===== src/rtl/modn_counter.sv =====
// Modulo-N up/down counter with clear, range-checked load, wrap/saturate mode
// and a combinational terminal count for cascading stages.
module modn_counter #(
    parameter int MODULUS  = 6,
    parameter int WIDTH    = 3,
    parameter int SATURATE = 0
) (
    input  logic             i_clk,
    input  logic             i_reset,
    input  logic             i_en,
    input  logic             i_clr,
    input  logic             i_load,
    input  logic [WIDTH-1:0] i_load_val,
    input  logic             i_up,
    output logic [WIDTH-1:0] o_q,
    output logic             o_tc,
    output logic             o_wrap,
    output logic             o_load_err
);

    generate
        if (MODULUS < 2 || (64'(MODULUS) > (64'd1 << WIDTH))) begin : g_bad_params
            $error("modn_counter: MODULUS must lie in 2..2**WIDTH");
        end
    endgenerate

    // Range compares use WIDTH+1 bits so MODULUS == 2**WIDTH is representable.
    localparam logic [WIDTH:0]   MOD_X = (WIDTH+1)'(MODULUS);
    localparam logic [WIDTH-1:0] MAXV  = WIDTH'(MODULUS - 1);

    logic [WIDTH-1:0] r_q;
    logic             r_wrap;
    logic             r_load_err;

    logic [WIDTH-1:0] w_q_nxt;
    logic             w_wrap_nxt;
    logic             w_err_nxt;
    logic             w_at_max;
    logic             w_at_min;
    logic             w_q_ill;
    logic             w_ld_ok;

    assign w_at_max = (r_q == MAXV);
    assign w_at_min = (r_q == '0);
    assign w_q_ill  = ({1'b0, r_q} >= MOD_X);
    assign w_ld_ok  = ({1'b0, i_load_val} < MOD_X);

    always_comb begin
        w_q_nxt    = r_q;
        w_wrap_nxt = 1'b0;
        w_err_nxt  = 1'b0;
        if (i_clr) begin
            w_q_nxt = '0;
        end else if (i_load) begin
            if (w_ld_ok) w_q_nxt   = i_load_val;
            else         w_err_nxt = 1'b1;
        end else if (i_en) begin
            // Boundary is tested before stepping, so +1/-1 never needs a carry bit.
            if (w_q_ill) begin
                w_q_nxt = '0;
            end else if (i_up) begin
                if (!w_at_max) begin
                    w_q_nxt = r_q + 1'b1;
                end else if (SATURATE == 0) begin
                    w_q_nxt    = '0;
                    w_wrap_nxt = 1'b1;
                end
            end else begin
                if (!w_at_min) begin
                    w_q_nxt = r_q - 1'b1;
                end else if (SATURATE == 0) begin
                    w_q_nxt    = MAXV;
                    w_wrap_nxt = 1'b1;
                end
            end
        end
    end

    always_ff @(posedge i_clk or posedge i_reset) begin
        if (i_reset) begin
            r_q        <= '0;
            r_wrap     <= 1'b0;
            r_load_err <= 1'b0;
        end else begin
            r_q        <= w_q_nxt;
            r_wrap     <= w_wrap_nxt;
            r_load_err <= w_err_nxt;
        end
    end

    assign o_q        = r_q;
    assign o_wrap     = r_wrap;
    assign o_load_err = r_load_err;
    assign o_tc       = i_en & ((i_up & w_at_max) | (~i_up & w_at_min));

endmodule


===== config.mk =====
export PLATFORM = ihp-sg13g2
export DESIGN_NAME = modn_counter
export DESIGN_NICKNAME = d
export VERILOG_FILES = /design/src/rtl/modn_counter.sv
export SDC_FILE = /design/constraint.sdc
export NUM_CORES = 1
export LEC_CHECK = 0
export BUFFER_PORTS_ARGS = -buffer_cell sg13g2_buf_4
export CORE_AREA = 24 24 87 90
export CTS_CLUSTER_SIZE = 4
export DETAILED_ROUTE_END_ITERATION = 8
export DIE_AREA = 0 0 111 114
export HOLD_SLACK_MARGIN = 0.02
export SLEW_MARGIN = 0
export SYNTH_ARGS = -nofsm -noshare
export SYNTH_HDL_FRONTEND = slang
export SYNTH_SLANG_ARGS = --single-unit

===== constraint.sdc =====
create_clock -name i_clk -period 0.8 [get_ports i_clk]
set_input_delay 0.04 -clock i_clk [delete_from_list [all_inputs] [get_ports i_clk]]
set_output_delay 0.04 -clock i_clk [all_outputs]
set_load 0.05 [all_outputs]

== Yosys cells after proc, flatten, opt, wreduce, memory -nomap -nowiden ==
Cells that the tools add are included.

* Magnitude comparators: 2
* $add $sub $neg: 2
* Reduce and logical (&&, ||, !) cells: 3
* Bitwise logic cells: 5
* Multiplexer cells: 18
* Equality and inequality tests: 2

{| class="wikitable"
|+ Operators by type and width
! cell !! number
|-
| 3-bit two-way mux || 8
|-
| 1-bit two-way mux || 10
|-
| 3-bit by 1-bit adder with 3-bit output (second input constant) || 1
|-
| 1-bit AND || 3
|-
| 3-bit == test (second input constant) || 1
|-
| 3-bit >= comparator (second input constant) || 1
|-
| 3-bit zero test || 1
|-
| 3-bit < comparator (second input constant) || 1
|-
| 3-bit by 2-bit != test with 1-bit output (second input constant) || 1
|-
| 3-bit nonzero test || 1
|-
| 3-bit by 1-bit subtractor with 3-bit output (second input constant) || 1
|-
| 2-bit AND reduction || 1
|-
| 1-bit NOT || 1
|-
| 1-bit OR || 1
|}

* Input bits: 9
* Logic and storage cells: 35
* Output and inout bits: 6
* Register bits: 5

== Longest topological paths before layout ==
Gate-level depths: netlist of the first run.

* Depth in word-level cells: 7
* Gate-level depth with buffers: 5
* Gate-level depth less buffers: 4

== Least setup slack after synthesis of the first run ==
No wires, ideal clock.

* Kind: register to register
* Start: reg r_q[2] (netlist: o_q[2])
* End: reg r_wrap (netlist: o_wrap)
* Buffers on the path: 0
* Period minus slack after synthesis: 1.144 ns
* Path slack: -0.344 ns
* Library setup time: 0.121 ns
* Cell stages (with the launch flop): 4
* Data arrival time: 1.023 ns
* Data required time: 0.679 ns
* Cell sequence: dfrbpq_1 > nand3_1 > a21oi_1 > and2_1

* Cells in the longest elaborated chain, start to end: 7
* Elaborated cells between the ends (all ways): 10
* Those cells by class: order compare: 1; eq/ne: 1; mux: 7; reduce/logical: 1

{| class="wikitable"
|+ Ends and longest elaborated chain
! what !! RTL line !! text
|-
| start: declaration || 31 || <nowiki>logic [WIDTH-1:0] r_q;</nowiki>
|-
| start signal: assignment || 85 || <nowiki>r_q <= w_q_nxt;</nowiki>
|-
| 3-bit == test / 3-bit zero test (equally long branches) || 43, 44 ||
|-
| 1-bit two-way mux (on tied branches) || 62, 69 ||
|-
| 1-bit two-way mux || 61 || <nowiki>end else if (i_up) begin</nowiki>
|-
| 1-bit two-way mux * || 59 || <nowiki>if (w_q_ill) begin</nowiki>
|-
| 1-bit two-way mux * || 57 || <nowiki>end else if (i_en) begin</nowiki>
|-
| 1-bit two-way mux * || 54 || <nowiki>end else if (i_load) begin</nowiki>
|-
| 1-bit two-way mux * || 52 || <nowiki>if (i_clr) begin</nowiki>
|-
| net w_wrap_nxt || 36 || <nowiki>logic w_wrap_nxt;</nowiki>
|-
| end signal: assignment || 86 || <nowiki>r_wrap <= w_wrap_nxt;</nowiki>
|-
| end: declaration || 32 || <nowiki>logic r_wrap;</nowiki>
|}

The timed path passes the listed nets; every way through them passes the cells marked *.
A chain may end at the register's enable or synchronous reset.

== Worst setup path after layout of the first run ==
* Start: reg r_q[2] (netlist: o_q[2])
* End: out o_tc

* Cells in the longest elaborated chain, start to end: 4
* Elaborated cells between the ends (all ways): 6
* Those cells by class: eq/ne: 1; bitwise: 4; reduce/logical: 1

{| class="wikitable"
|+ Ends and longest elaborated chain
! what !! RTL line !! text
|-
| 3-bit == test / 3-bit zero test (equally long branches) || 43, 44 ||
|-
| 1-bit AND || 94 || <nowiki>assign o_tc = i_en & ((i_up & w_at_max) | (~i_up & w_at_min));</nowiki>
|-
| 1-bit OR * || 94 ||
|-
| 1-bit AND * || 94 ||
|-
| end: declaration || 16 || <nowiki>output logic o_tc,</nowiki>
|}

Every way passes the cells marked *; elsewhere a longest branch is shown, timed or not.

==> run_results.csv, run 1 <==
group,metric,value,unit
status,outcome,"complete, but fails checks",
status,violations,"setup timing",
timing,rsz0062_at_grt,"yes",
power_and_ir_drop,p_per_area,725,nW/µm²
setup_path,required,760,ps
logic_synthesis,seq_area_frac_synth,38.2,%
logic_synthesis,synth_top_cell_by_area,"dfrbpq_1",
layout,diodes,0,
timing,finalHoldViolCount,0,
min_path,hold_path.class,"input port to register",
placement,gp_routability_congestion,0.488,
timing,worstMarginPinSlew,169,ps
global_route,grt_max_degree,8,
routing,avgViaCountPerCell,5.38,
logic_synthesis,synth_top_cell_area_share,38.2,%
timing,drv_fanout,0,
global_route,globalRoute.totalOverflow,0,
routing,route.detailed.drc,0,
logic_synthesis,syn_area_per_cell,14.2,µm²
power_and_ir_drop,p_seq_share,53.0,%
clock_network,cts_root_buf,"buf_2",
timing,hold_ws,53.9,ps
setup_path,worstSetupStartpoint,"o_q[2]",
clock_network,cts_made_buffers,3,
layout,multiInputGateArea,385,µm²
clock_network,max-clock-path-buffers,2,
power_and_ir_drop,p_switching,178,µW
global_route,grt_pass1_vias,408,
setup_path,crit_fanout,4,
placement,dp_slack,33.7,ps
power_and_ir_drop,clockPowerShare,20.6,%
placement,numPortBuffers,14,
layout,final-seq-area,250,µm²
die,dieArea,12700,µm²
timing,post-route-min-period,803,ps
clock_network,clk_pin_slew_worst_paths,40,ps
timing,period_share,100,%
clock_network,cts_tree,"built",
setup_path,worst-endpoint-arrival,760,ps
setup_path,critPathCaptureType,"primary output",
layout,layout-drive-gt1-share,39.4,%
clock_network,cts_sinks,5,
logic_synthesis,yosysUniqueCellTypes,21,
logic_synthesis,synth_warnings,1,
routing,first_pass_iters,4,
die,coreArea,3800,µm²
routing,wire_per_inst,23.9,µm
die,fp.dieH,114,µm
timing,slew_headroom,93.3,%
global_route,grt_usage,1.84,%
power_and_ir_drop,power.internal,530,µW
routing,drt_iter0_drc,18,
layout,nNetsFinal,81,
power_and_ir_drop,power_frac_comb,26.5,%
routing,drt_wl_total,1700,µm
routing,vias,382,
clock_network,worstSkewPairLatency,140,ps
die,row_count,16,
layout,syn2layout_area_growth,52.4,%
setup_path,reg2reg_depth,5,
clock_network,hold_buffers,0,
layout,nFillCells,284,
logic_synthesis,ys_ff_latch,5,
global_route,grt_first_pass_wirelength,2490,µm
logic_synthesis,synth_area,640,µm²
timing,clock.fmax,1.24,GHz
logic_synthesis,synth_cells,45,
min_path,holdPathStages,2,
power_and_ir_drop,ir_drop,0.00268,V
die,ios,15,
setup_path,crit_type,"register to primary output",
timing,setup_slack,-3.40,ps
logic_synthesis,synthMostInstantiatedCell,"nor2_1",
layout,finish.instance_area,976,µm²
timing,fin_skew,4.55,ps
timing,maxSlewViolCount,0,
logic_synthesis,synth_top_cells_by_count,"nor2_1, dfrbpq_1, nand2_1, nand2b_1",
global_route,antenna_found_initial,0,
setup_path,setup.worst_path.start_class,"register",
logic_synthesis,synthFlopType,"dfrbpq_1",
run,maxCapViolations,0,
placement,place_area,864,µm²
timing,finalSetupViolCount,1,
placement,dp_hpwl,1370,µm
min_path,min_from,"i_clr",
power_and_ir_drop,p_leak,0.180,µW
logic_synthesis,ys_top_cells_by_area,"dfrbpq_1, nor2_1, nand2b_1",
setup_path,regToRegStartpoint,"o_q[2]",
logic_synthesis,synth_fp_nets,54,
routing,ant_nets,0,
die,die_w,111,µm
clock_network,htree_levels,1,
die,start_util,16.8,%
die,nWellTaps,0,
power_and_ir_drop,swShare,25.2,%
[cell families (layout without fill, tap and decap cells)]
logic type | Yosys count | in the layout | synth area share [%]
buffers and inverters | 3 | 29 | 5.38
AND/OR/NAND/NOR | 24 | 24 | 32.3
XOR/XNOR | 1 | 1 | 2.27
AO/OA/AOI/OAI | 11 | 11 | 19.0
multiplexers | 1 | 1 | 2.83
flip-flops | 5 | 5 | 38.2
[final cells by class]
type                       count  share of cell area, %
timing repair buffer          23                   30.5
multi-input combinational     37                   39.4
sequential                     5                   25.7
clock buffer                   3                   2.79
inverter                       2                   1.12
clock inverter                 1                  0.558
[worst paths after layout]
kind                              end  slack [ps]
min                            o_q[1]          50
min reg2reg                    o_q[1]         380
max reg2reg                    o_q[2]          10
max in group asynchronous  o_load_err         570
max                              o_tc          -3
min in group asynchronous      o_q[1]         200
[sequential cells by signal, summed over array words and instances (netlist names)]
name        cells
o_q             3
o_load_err      1
o_wrap          1
[power by group through the flow]
stage / sequential [µW] / clock, µW / combinational [µW]
2_1_floorplan: 403 / 0 / 68.7
3_3_place_gp: 377 / 0 / 162
3_5_place_dp: 378 / 0 / 163
4_1_cts: 374 / 149 / 182
5_1_grt: 376 / 167 / 203
6_report: 375 / 146 / 187
[worst max-delay path: stages (launching register included)]
cell and delay, ps:
dfrbpq_2 210, buf_2 90, nand3_1 90, a21oi_2 120, buf_8 110
[routing by layer]
layer / share of wire [%] / vias up / GRT usage, % / wire length (µm)
Metal3: 45 / 4 / 3.18 / 771
Metal5: 0 / - / 0 / 0
Metal4: 0.53 / 0 / 0 / 9
Metal2: 54 / 165 / 4.32 / 917
Metal1: - / 213 / - / -
[per-stage QoR]
stage / utilization [%] / power (µW) / TNS (ps) / std cells
after floorplan: - / 472 / -105 / 45
after global placement: 22.7 / 539 / 0 / 62
after detailed placement: 22.7 / 541 / 0 / 62
after CTS: 25.2 / 706 / -16.8 / 71
after global routing: 25.7 / 746 / -143 / 71
final: 25.7 / 708 / -3.40 / 71
[layout by cell type (no fill, tap or decap), drive strengths merged, types with 2 or more instances in the layout]
cell,count
nor2,6
a21oi,4
dfrbpq,5
inv,3
o21ai,3
nand3,2
nand2b,4
nor2b,3
a221oi,2
nand2,4
buf,26
[what timing repair did]
action / in CTS / in global routing
pin swaps: 3 / 4
setup buffers: 5 / 1
setup endpoints to repair: 1 / 4
gates resized for setup: 3 / 4
No activity file was read; power rests on OpenSTA's default activity.
==> run 2, diff against run 1 <==
--- a/config.mk
+++ b/config.mk
@@ -5,6 +5,7 @@
 export SDC_FILE = /design/constraint.sdc
 export NUM_CORES = 1
 export LEC_CHECK = 0
+export ABC_AREA = 1
 export BUFFER_PORTS_ARGS = -buffer_cell sg13g2_buf_4
 export CORE_AREA = 24 24 87 90
 export CTS_CLUSTER_SIZE = 4
==> run 2 against run 1 <==
Critical path depth grew 1. The flow still finishes with violations (setup timing). Sequential share of layout area fell by 0.56 points. Highest routed layer unchanged. Non-clock buffer count decreased by 1.
==> run_results.csv, run 2 <==
group,metric,value,unit
clock_network,cts_made_buffers,3,
clock_network,cts_tree,"built",
logic_synthesis,synthMostInstantiatedCell,"nand2_1",
clock_network,worstSkewPairLatency,140,ps
routing,wire_per_inst,21.8,µm
logic_synthesis,synth_top_cells_by_count,"nand2_1, dfrbpq_1, inv_1",
timing,finalHoldViolCount,0,
clock_network,max-clock-path-buffers,2,
setup_path,regToRegStartpoint,"o_q[1]",
min_path,hold_path.class,"input port to register",
global_route,grt_pass1_vias,414,
logic_synthesis,synth_warnings,1,
layout,final_cell_mix,"buf_4, nand2_1, nand2_2",
die,nWellTaps,0,
logic_synthesis,synth_xor_area_share,2.25,%
timing,maxSlewViolCount,0,
logic_synthesis,synth_cells,51,
clock_network,hold_buffers,0,
die,die_w,111,µm
timing,period_share,103,%
setup_path,required,810,ps
timing,clock.fmax,1.21,GHz
timing,fin_skew,0.225,ps
global_route,grt_first_pass_wirelength,2440,µm
timing,rsz0062_at_grt,"yes",
logic_synthesis,synth_comb_area_leader,"simple AND/OR/NAND/NOR gates",
routing,drt_wl_total,1680,µm
logic_synthesis,yosys.area_share.simple,40.6,%
routing,ant_nets,0,
setup_path,worst-endpoint-arrival,840,ps
timing,worstMarginPinSlew,133,ps
power_and_ir_drop,p_per_area,777,nW/µm²
logic_synthesis,seq_area_frac_synth,38.0,%
layout,nNetsFinal,87,
die,ios,15,
placement,numPortBuffers,14,
die,start_util,16.9,%
run,maxCapViolations,0,
placement,place_area,853,µm²
timing,hold_ws,74.8,ps
setup_path,critPathCaptureType,"register",
global_route,antenna_found_initial,0,
global_route,grt_usage,1.91,%
layout,layout-drive-gt1-share,53.2,%
timing,post-route-min-period,826,ps
routing,route.detailed.drc,0,
layout,final_common_cell,"buf_4",
die,dieArea,12700,µm²
timing,drv_fanout,0,
timing,slew_headroom,94.7,%
placement,gp_routability_congestion,0.498,
clock_network,cts_sinks,5,
min_path,min_from,"i_load_val[2]",
clock_network,htree_levels,1,
routing,first_pass_iters,4,
logic_synthesis,ys_top_cells_by_area,"dfrbpq_1, nand2_1, nand2_2",
layout,final_cells,77,
status,violations,"setup timing",
status,outcome,"complete, but fails checks",
setup_path,worstSetupStartpoint,"o_q[1]",
die,fp.dieH,114,µm
logic_synthesis,ys_ff_latch,5,
routing,avgViaCountPerCell,4.92,
logic_synthesis,synthFlopType,"dfrbpq_1",
routing,drt_iter0_drc,23,
timing,finalSetupViolCount,2,
layout,largest_reg_flops,3,
layout,syn2layout_area_growth,54.9,%
die,row_count,16,
logic_synthesis,syn_area_per_cell,12.6,µm²
setup_path,setup.worst_path.start_class,"register",
layout,diodes,0,
logic_synthesis,synth_compound_area_share,9.86,%
placement,dp_slack,60.2,ps
global_route,grt_max_degree,6,
logic_synthesis,synth_top_cell_by_area,"dfrbpq_1",
layout,nFillCells,281,
timing,setup_slack,-26.4,ps
layout,finish.instance_area,998,µm²
logic_synthesis,synth_top_cell_area_share,38.0,%
clock_network,clk_pin_slew_worst_paths,30,ps
global_route,globalRoute.totalOverflow,0,
setup_path,crit_type,"register to register",
power_and_ir_drop,ir_drop,0.00265,V
logic_synthesis,yosysUniqueCellTypes,16,
placement,dp_hpwl,1200,µm
logic_synthesis,synth_fp_nets,60,
logic_synthesis,synth_area,644,µm²
placement,numPlacedInstances,65,
timing,setup_tns,-34.3,ps
logic_synthesis,synth_mux_area_share,0,%
die,coreArea,3800,µm²
power_and_ir_drop,p_leak,0.179,µW
routing,vias,379,
clock_network,cts_root_buf,"buf_2",
setup_path,crit_fanout,4,
## run 2: layout make-up
type / instances / area [µm²] / share of cell area (%)
sequential: 5 / 250 / 25.1
clock inverter: 1 / 5.44 / 0.545
inverter: 9 / 68.9 / 6.91
timing repair buffer: 22 / 290 / 29.1
multi-input combinational: 37 / 356 / 35.6
clock buffer: 3 / 27.2 / 2.73
## run 2: timing repair
action                                  CTS  global route
gates resized for setup                   1            10
setup buffers                             6             2
endpoints found under the setup margin    1             5
pin swaps                                 0             2
## run 2: worst paths after layout
kind | slack, ps | endpoint | cells after the start
worst max-delay path | -30 | o_q[1] | 5
worst min-delay path | 70 | o_load_err | 3
worst max register to register | -30 | o_q[1] | 5
worst min register to register | 400 | o_q[0] | 3
max in group asynchronous | 580 | o_q[1] | 2
min in group asynchronous | 200 | o_q[2] | 2
## run 2: metrics by stage
| stage | util (%) | total power, µW |
|---|---|---|
| 6_report | 26.2 | 775 |
| 5_1_grt | 26.2 | 820 |
| 4_1_cts | 24.7 | 747 |
| 3_5_place_dp | 22.4 | 589 |
| 3_3_place_gp | 22.4 | 586 |
| 2_1_floorplan | - | 513 |
## run 2: critical path, cell delays in order (launching register included)
cell	delay (ps)
dfrbpq_2	210
buf_2	110
xor2_1	130
nand2b_1	90
nand2_1	70
a21oi_1	90
## run 2: layer usage
metal | global-route usage, % | wire [µm]
Metal2 | 4.63 | 897
Metal3 | 3.21 | 760
Metal4 | 0 | 23
Metal5 | 0 | 0
## run 2: power breakdown
part	switching (µW)	total [µW]	internal (µW)
combinational	135	252	117
sequential	18.6	388	369
clock	58.2	136	77.1
## run 2: cells by family (layout without fill, tap and decap cells)
kind of cell,count (synthesis),count (layout)
AO/OA/AOI/OAI,7,7
buffers and inverters,9,35
XOR/XNOR,1,1
AND/OR/NAND/NOR,29,29
flip-flops,5,5
==> run 3, diff against run 2 <==
--- a/config.mk
+++ b/config.mk
@@ -5,7 +5,6 @@
 export SDC_FILE = /design/constraint.sdc
 export NUM_CORES = 1
 export LEC_CHECK = 0
-export ABC_AREA = 1
 export BUFFER_PORTS_ARGS = -buffer_cell sg13g2_buf_4
 export CORE_AREA = 24 24 87 90
 export CTS_CLUSTER_SIZE = 4
==> constraint.sdc (replaced) <==
create_clock -name i_clk -period 0.8 [get_ports i_clk]
set_input_delay 0.04 -clock i_clk [delete_from_list [all_inputs] [get_ports i_clk]]
set_output_delay 0.04 -clock i_clk [all_outputs]
set_load 0.1 [all_outputs]
==> run 3 against run 2 <==
The flow now finishes without violations. Via count up 0.79%. First-iteration DRC count grew 52%. Wire length decreased by 7.3%. Count of clock-buffer cells in the layout did not move. Setup slack gained 48 ps. Flip-flop and latch count unchanged. Largest cell class unchanged. Largest power group unchanged.
==> run_results.csv, run 3 (synthesis results as in run 1) <==
group,metric,value,unit
timing,rsz0062_at_grt,"yes",
setup_path,cpPeakStageDelay,240,ps
routing,ant_nets,0,
timing,period_share,97.3,%
global_route,grt_usage,1.85,%
setup_path,r2r_setup_slack,20,ps
min_path,hold_path.class,"input port to register",
routing,drt_wl_total,1560,µm
global_route,antenna_found_initial,0,
global_route,grt_max_degree,9,
setup_path,setup.worst_path.start_class,"register",
timing,hold_ws,55.3,ps
placement,dp_slack,34.8,ps
power_and_ir_drop,p_switching,208,µW
die,ios,15,
setup_path,regToRegStartpoint,"o_q[1]",
die,row_count,16,
global_route,grt_pass1_vias,399,
placement,gp_routability_congestion,0.499,
power_and_ir_drop,ir_drop,0.00292,V
die,fp.dieH,114,µm
min_path,min_to,"o_q[1]",
layout,diodes,0,
timing,finalHoldViolCount,0,
setup_path,crit_buf_inv,0,
power_and_ir_drop,swShare,28.6,%
die,die_w,111,µm
timing,finalSetupViolCount,0,
layout,syn2layout_area_growth,44.8,%
timing,fin_skew,5.94,ps
power_and_ir_drop,power_frac_comb,28.0,%
die,start_util,16.8,%
global_route,globalRoute.totalOverflow,0,
routing,vias,382,
setup_path,worst-endpoint-arrival,810,ps
layout,largest_reg_flops,3,
layout,nFillCells,275,
timing,slew_headroom,94.1,%
clock_network,worstSkewPairLatency,150,ps
min_path,holdPathStages,2,
clock_network,cts_sinks,5,
setup_path,timing.rr.end,"o_q[2]",
timing,clock.fmax,1.29,GHz
placement,dp_hpwl,1300,µm
die,nWellTaps,0,
clock_network,max-clock-path-buffers,2,
status,outcome,"finished clean",
routing,avgViaCountPerCell,5.70,
routing,drt_iter0_drc,35,
routing,first_pass_iters,3,
global_route,grt_first_pass_wirelength,2480,µm
timing,setup_slack,22.0,ps
power_and_ir_drop,p_per_area,785,nW/µm²
die,coreArea,3800,µm²
min_path,min_from,"i_clr",
timing,drv_fanout,0,
clock_network,clk_pin_slew_worst_paths,40,ps
placement,numPortBuffers,14,
timing,post-route-min-period,778,ps
power_and_ir_drop,p_leak,0.184,µW
power_and_ir_drop,clockPowerShare,20.4,%
clock_network,cts_root_buf,"buf_2",
setup_path,cp_slowest_cell,"dfrbpq_2",
timing,maxSlewViolCount,0,
routing,route.detailed.drc,0,
clock_network,cts_made_buffers,3,
setup_path,path_cells,"mux2_1 > a221oi_1 > o21ai_1",
layout,layout-drive-gt1-share,38.8,%
setup_path,reg2reg_depth,3,
setup_path,crit_fanout,8,
routing,wire_per_inst,23.3,µm
power_and_ir_drop,power.internal,519,µW
clock_network,htree_levels,1,
layout,final_common_cell,"buf_4",
clock_network,hold_buffers,0,
setup_path,critPathCaptureType,"register",
layout,final_cell_mix,"buf_4, buf_1, nand2_1, nor2_1, nand2b_1",
power_and_ir_drop,p_seq_share,51.6,%
run,maxCapViolations,0,
layout,nNetsFinal,77,
setup_path,crit_family,"flip-flops",
setup_path,required,830,ps
timing,worstMarginPinSlew,147,ps
clock_network,cts_tree,"built",
setup_path,crit_type,"register to register",
die,dieArea,12700,µm²
-- run 3: cell types whose count changed in the layout (fill, tap and decap cells not counted), moves of 3 or more --
cell / previous run / this run
inv_4: 3 / 0
nand2_1: 8 / 4
nand2_2: 7 / 0
nor2_1: 1 / 4
-- run 3: how the worst max path moves through the flow --
stage | start | end | slack (ps) | depth (start not counted)
floorplan | o_q[2] | o_wrap | -350 | 3
global route | o_q[2] | o_tc | -20 | 4
finish | o_q[1] | o_q[2] | 20 | 3
detailed placement | o_q[2] | o_q[2] | 30 | 4
CTS | o_q[2] | o_tc | 20 | 4
global placement | o_q[1] | o_q[2] | 60 | 3
-- run 3: repair_timing --
item / in CTS / in global routing
setup buffers: 0 / 2
setup endpoints to repair: 1 / 4
endpoints found under the hold margin: 0 / 0
gates resized for setup: 2 / 3
pin swaps: 0 / 2
-- run 3: through the flow --
stage	cell area, µm²	util [%]	total power [µW]	setup TNS (ps)	cells
after floorplan	651	-	505	-630	45
after global placement	853	22.4	571	0	61
after detailed placement	853	22.4	571	0	61
after CTS	898	23.6	722	0	65
after global routing	927	24.4	761	-35.3	67
final	927	24.4	728	0	67
-- run 3: final cells by class --
type	count	area, µm²	area share (%)
multi-input combinational	37	385	41.5
clock buffer	3	27.2	2.94
sequential	5	250	27.0
inverter	2	10.9	1.17
clock inverter	1	5.44	0.587
timing repair buffer	19	249	26.8
-- run 3: power by group through the flow --
stage | sequential (µW) | combinational (µW) | clock [µW]
after floorplan | 430 | 74.9 | 0
after global placement | 377 | 194 | 0
after detailed placement | 378 | 193 | 0
after CTS | 375 | 198 | 149
after global routing | 378 | 220 | 164
final | 376 | 204 | 148
-- run 3: per-layer routing --
| layer | GRT usage, % | routed length (µm) | vias up | share of wire [%] |
|---|---|---|---|---|
| Metal3 | 3.13 | 783 | 4 | 50 |
| Metal2 | 4.44 | 765 | 174 | 49 |
| Metal1 | - | - | 204 | - |
| Metal4 | 0 | 10 | 0 | 0.64 |
| Metal5 | 0 | 0 | - | 0 |
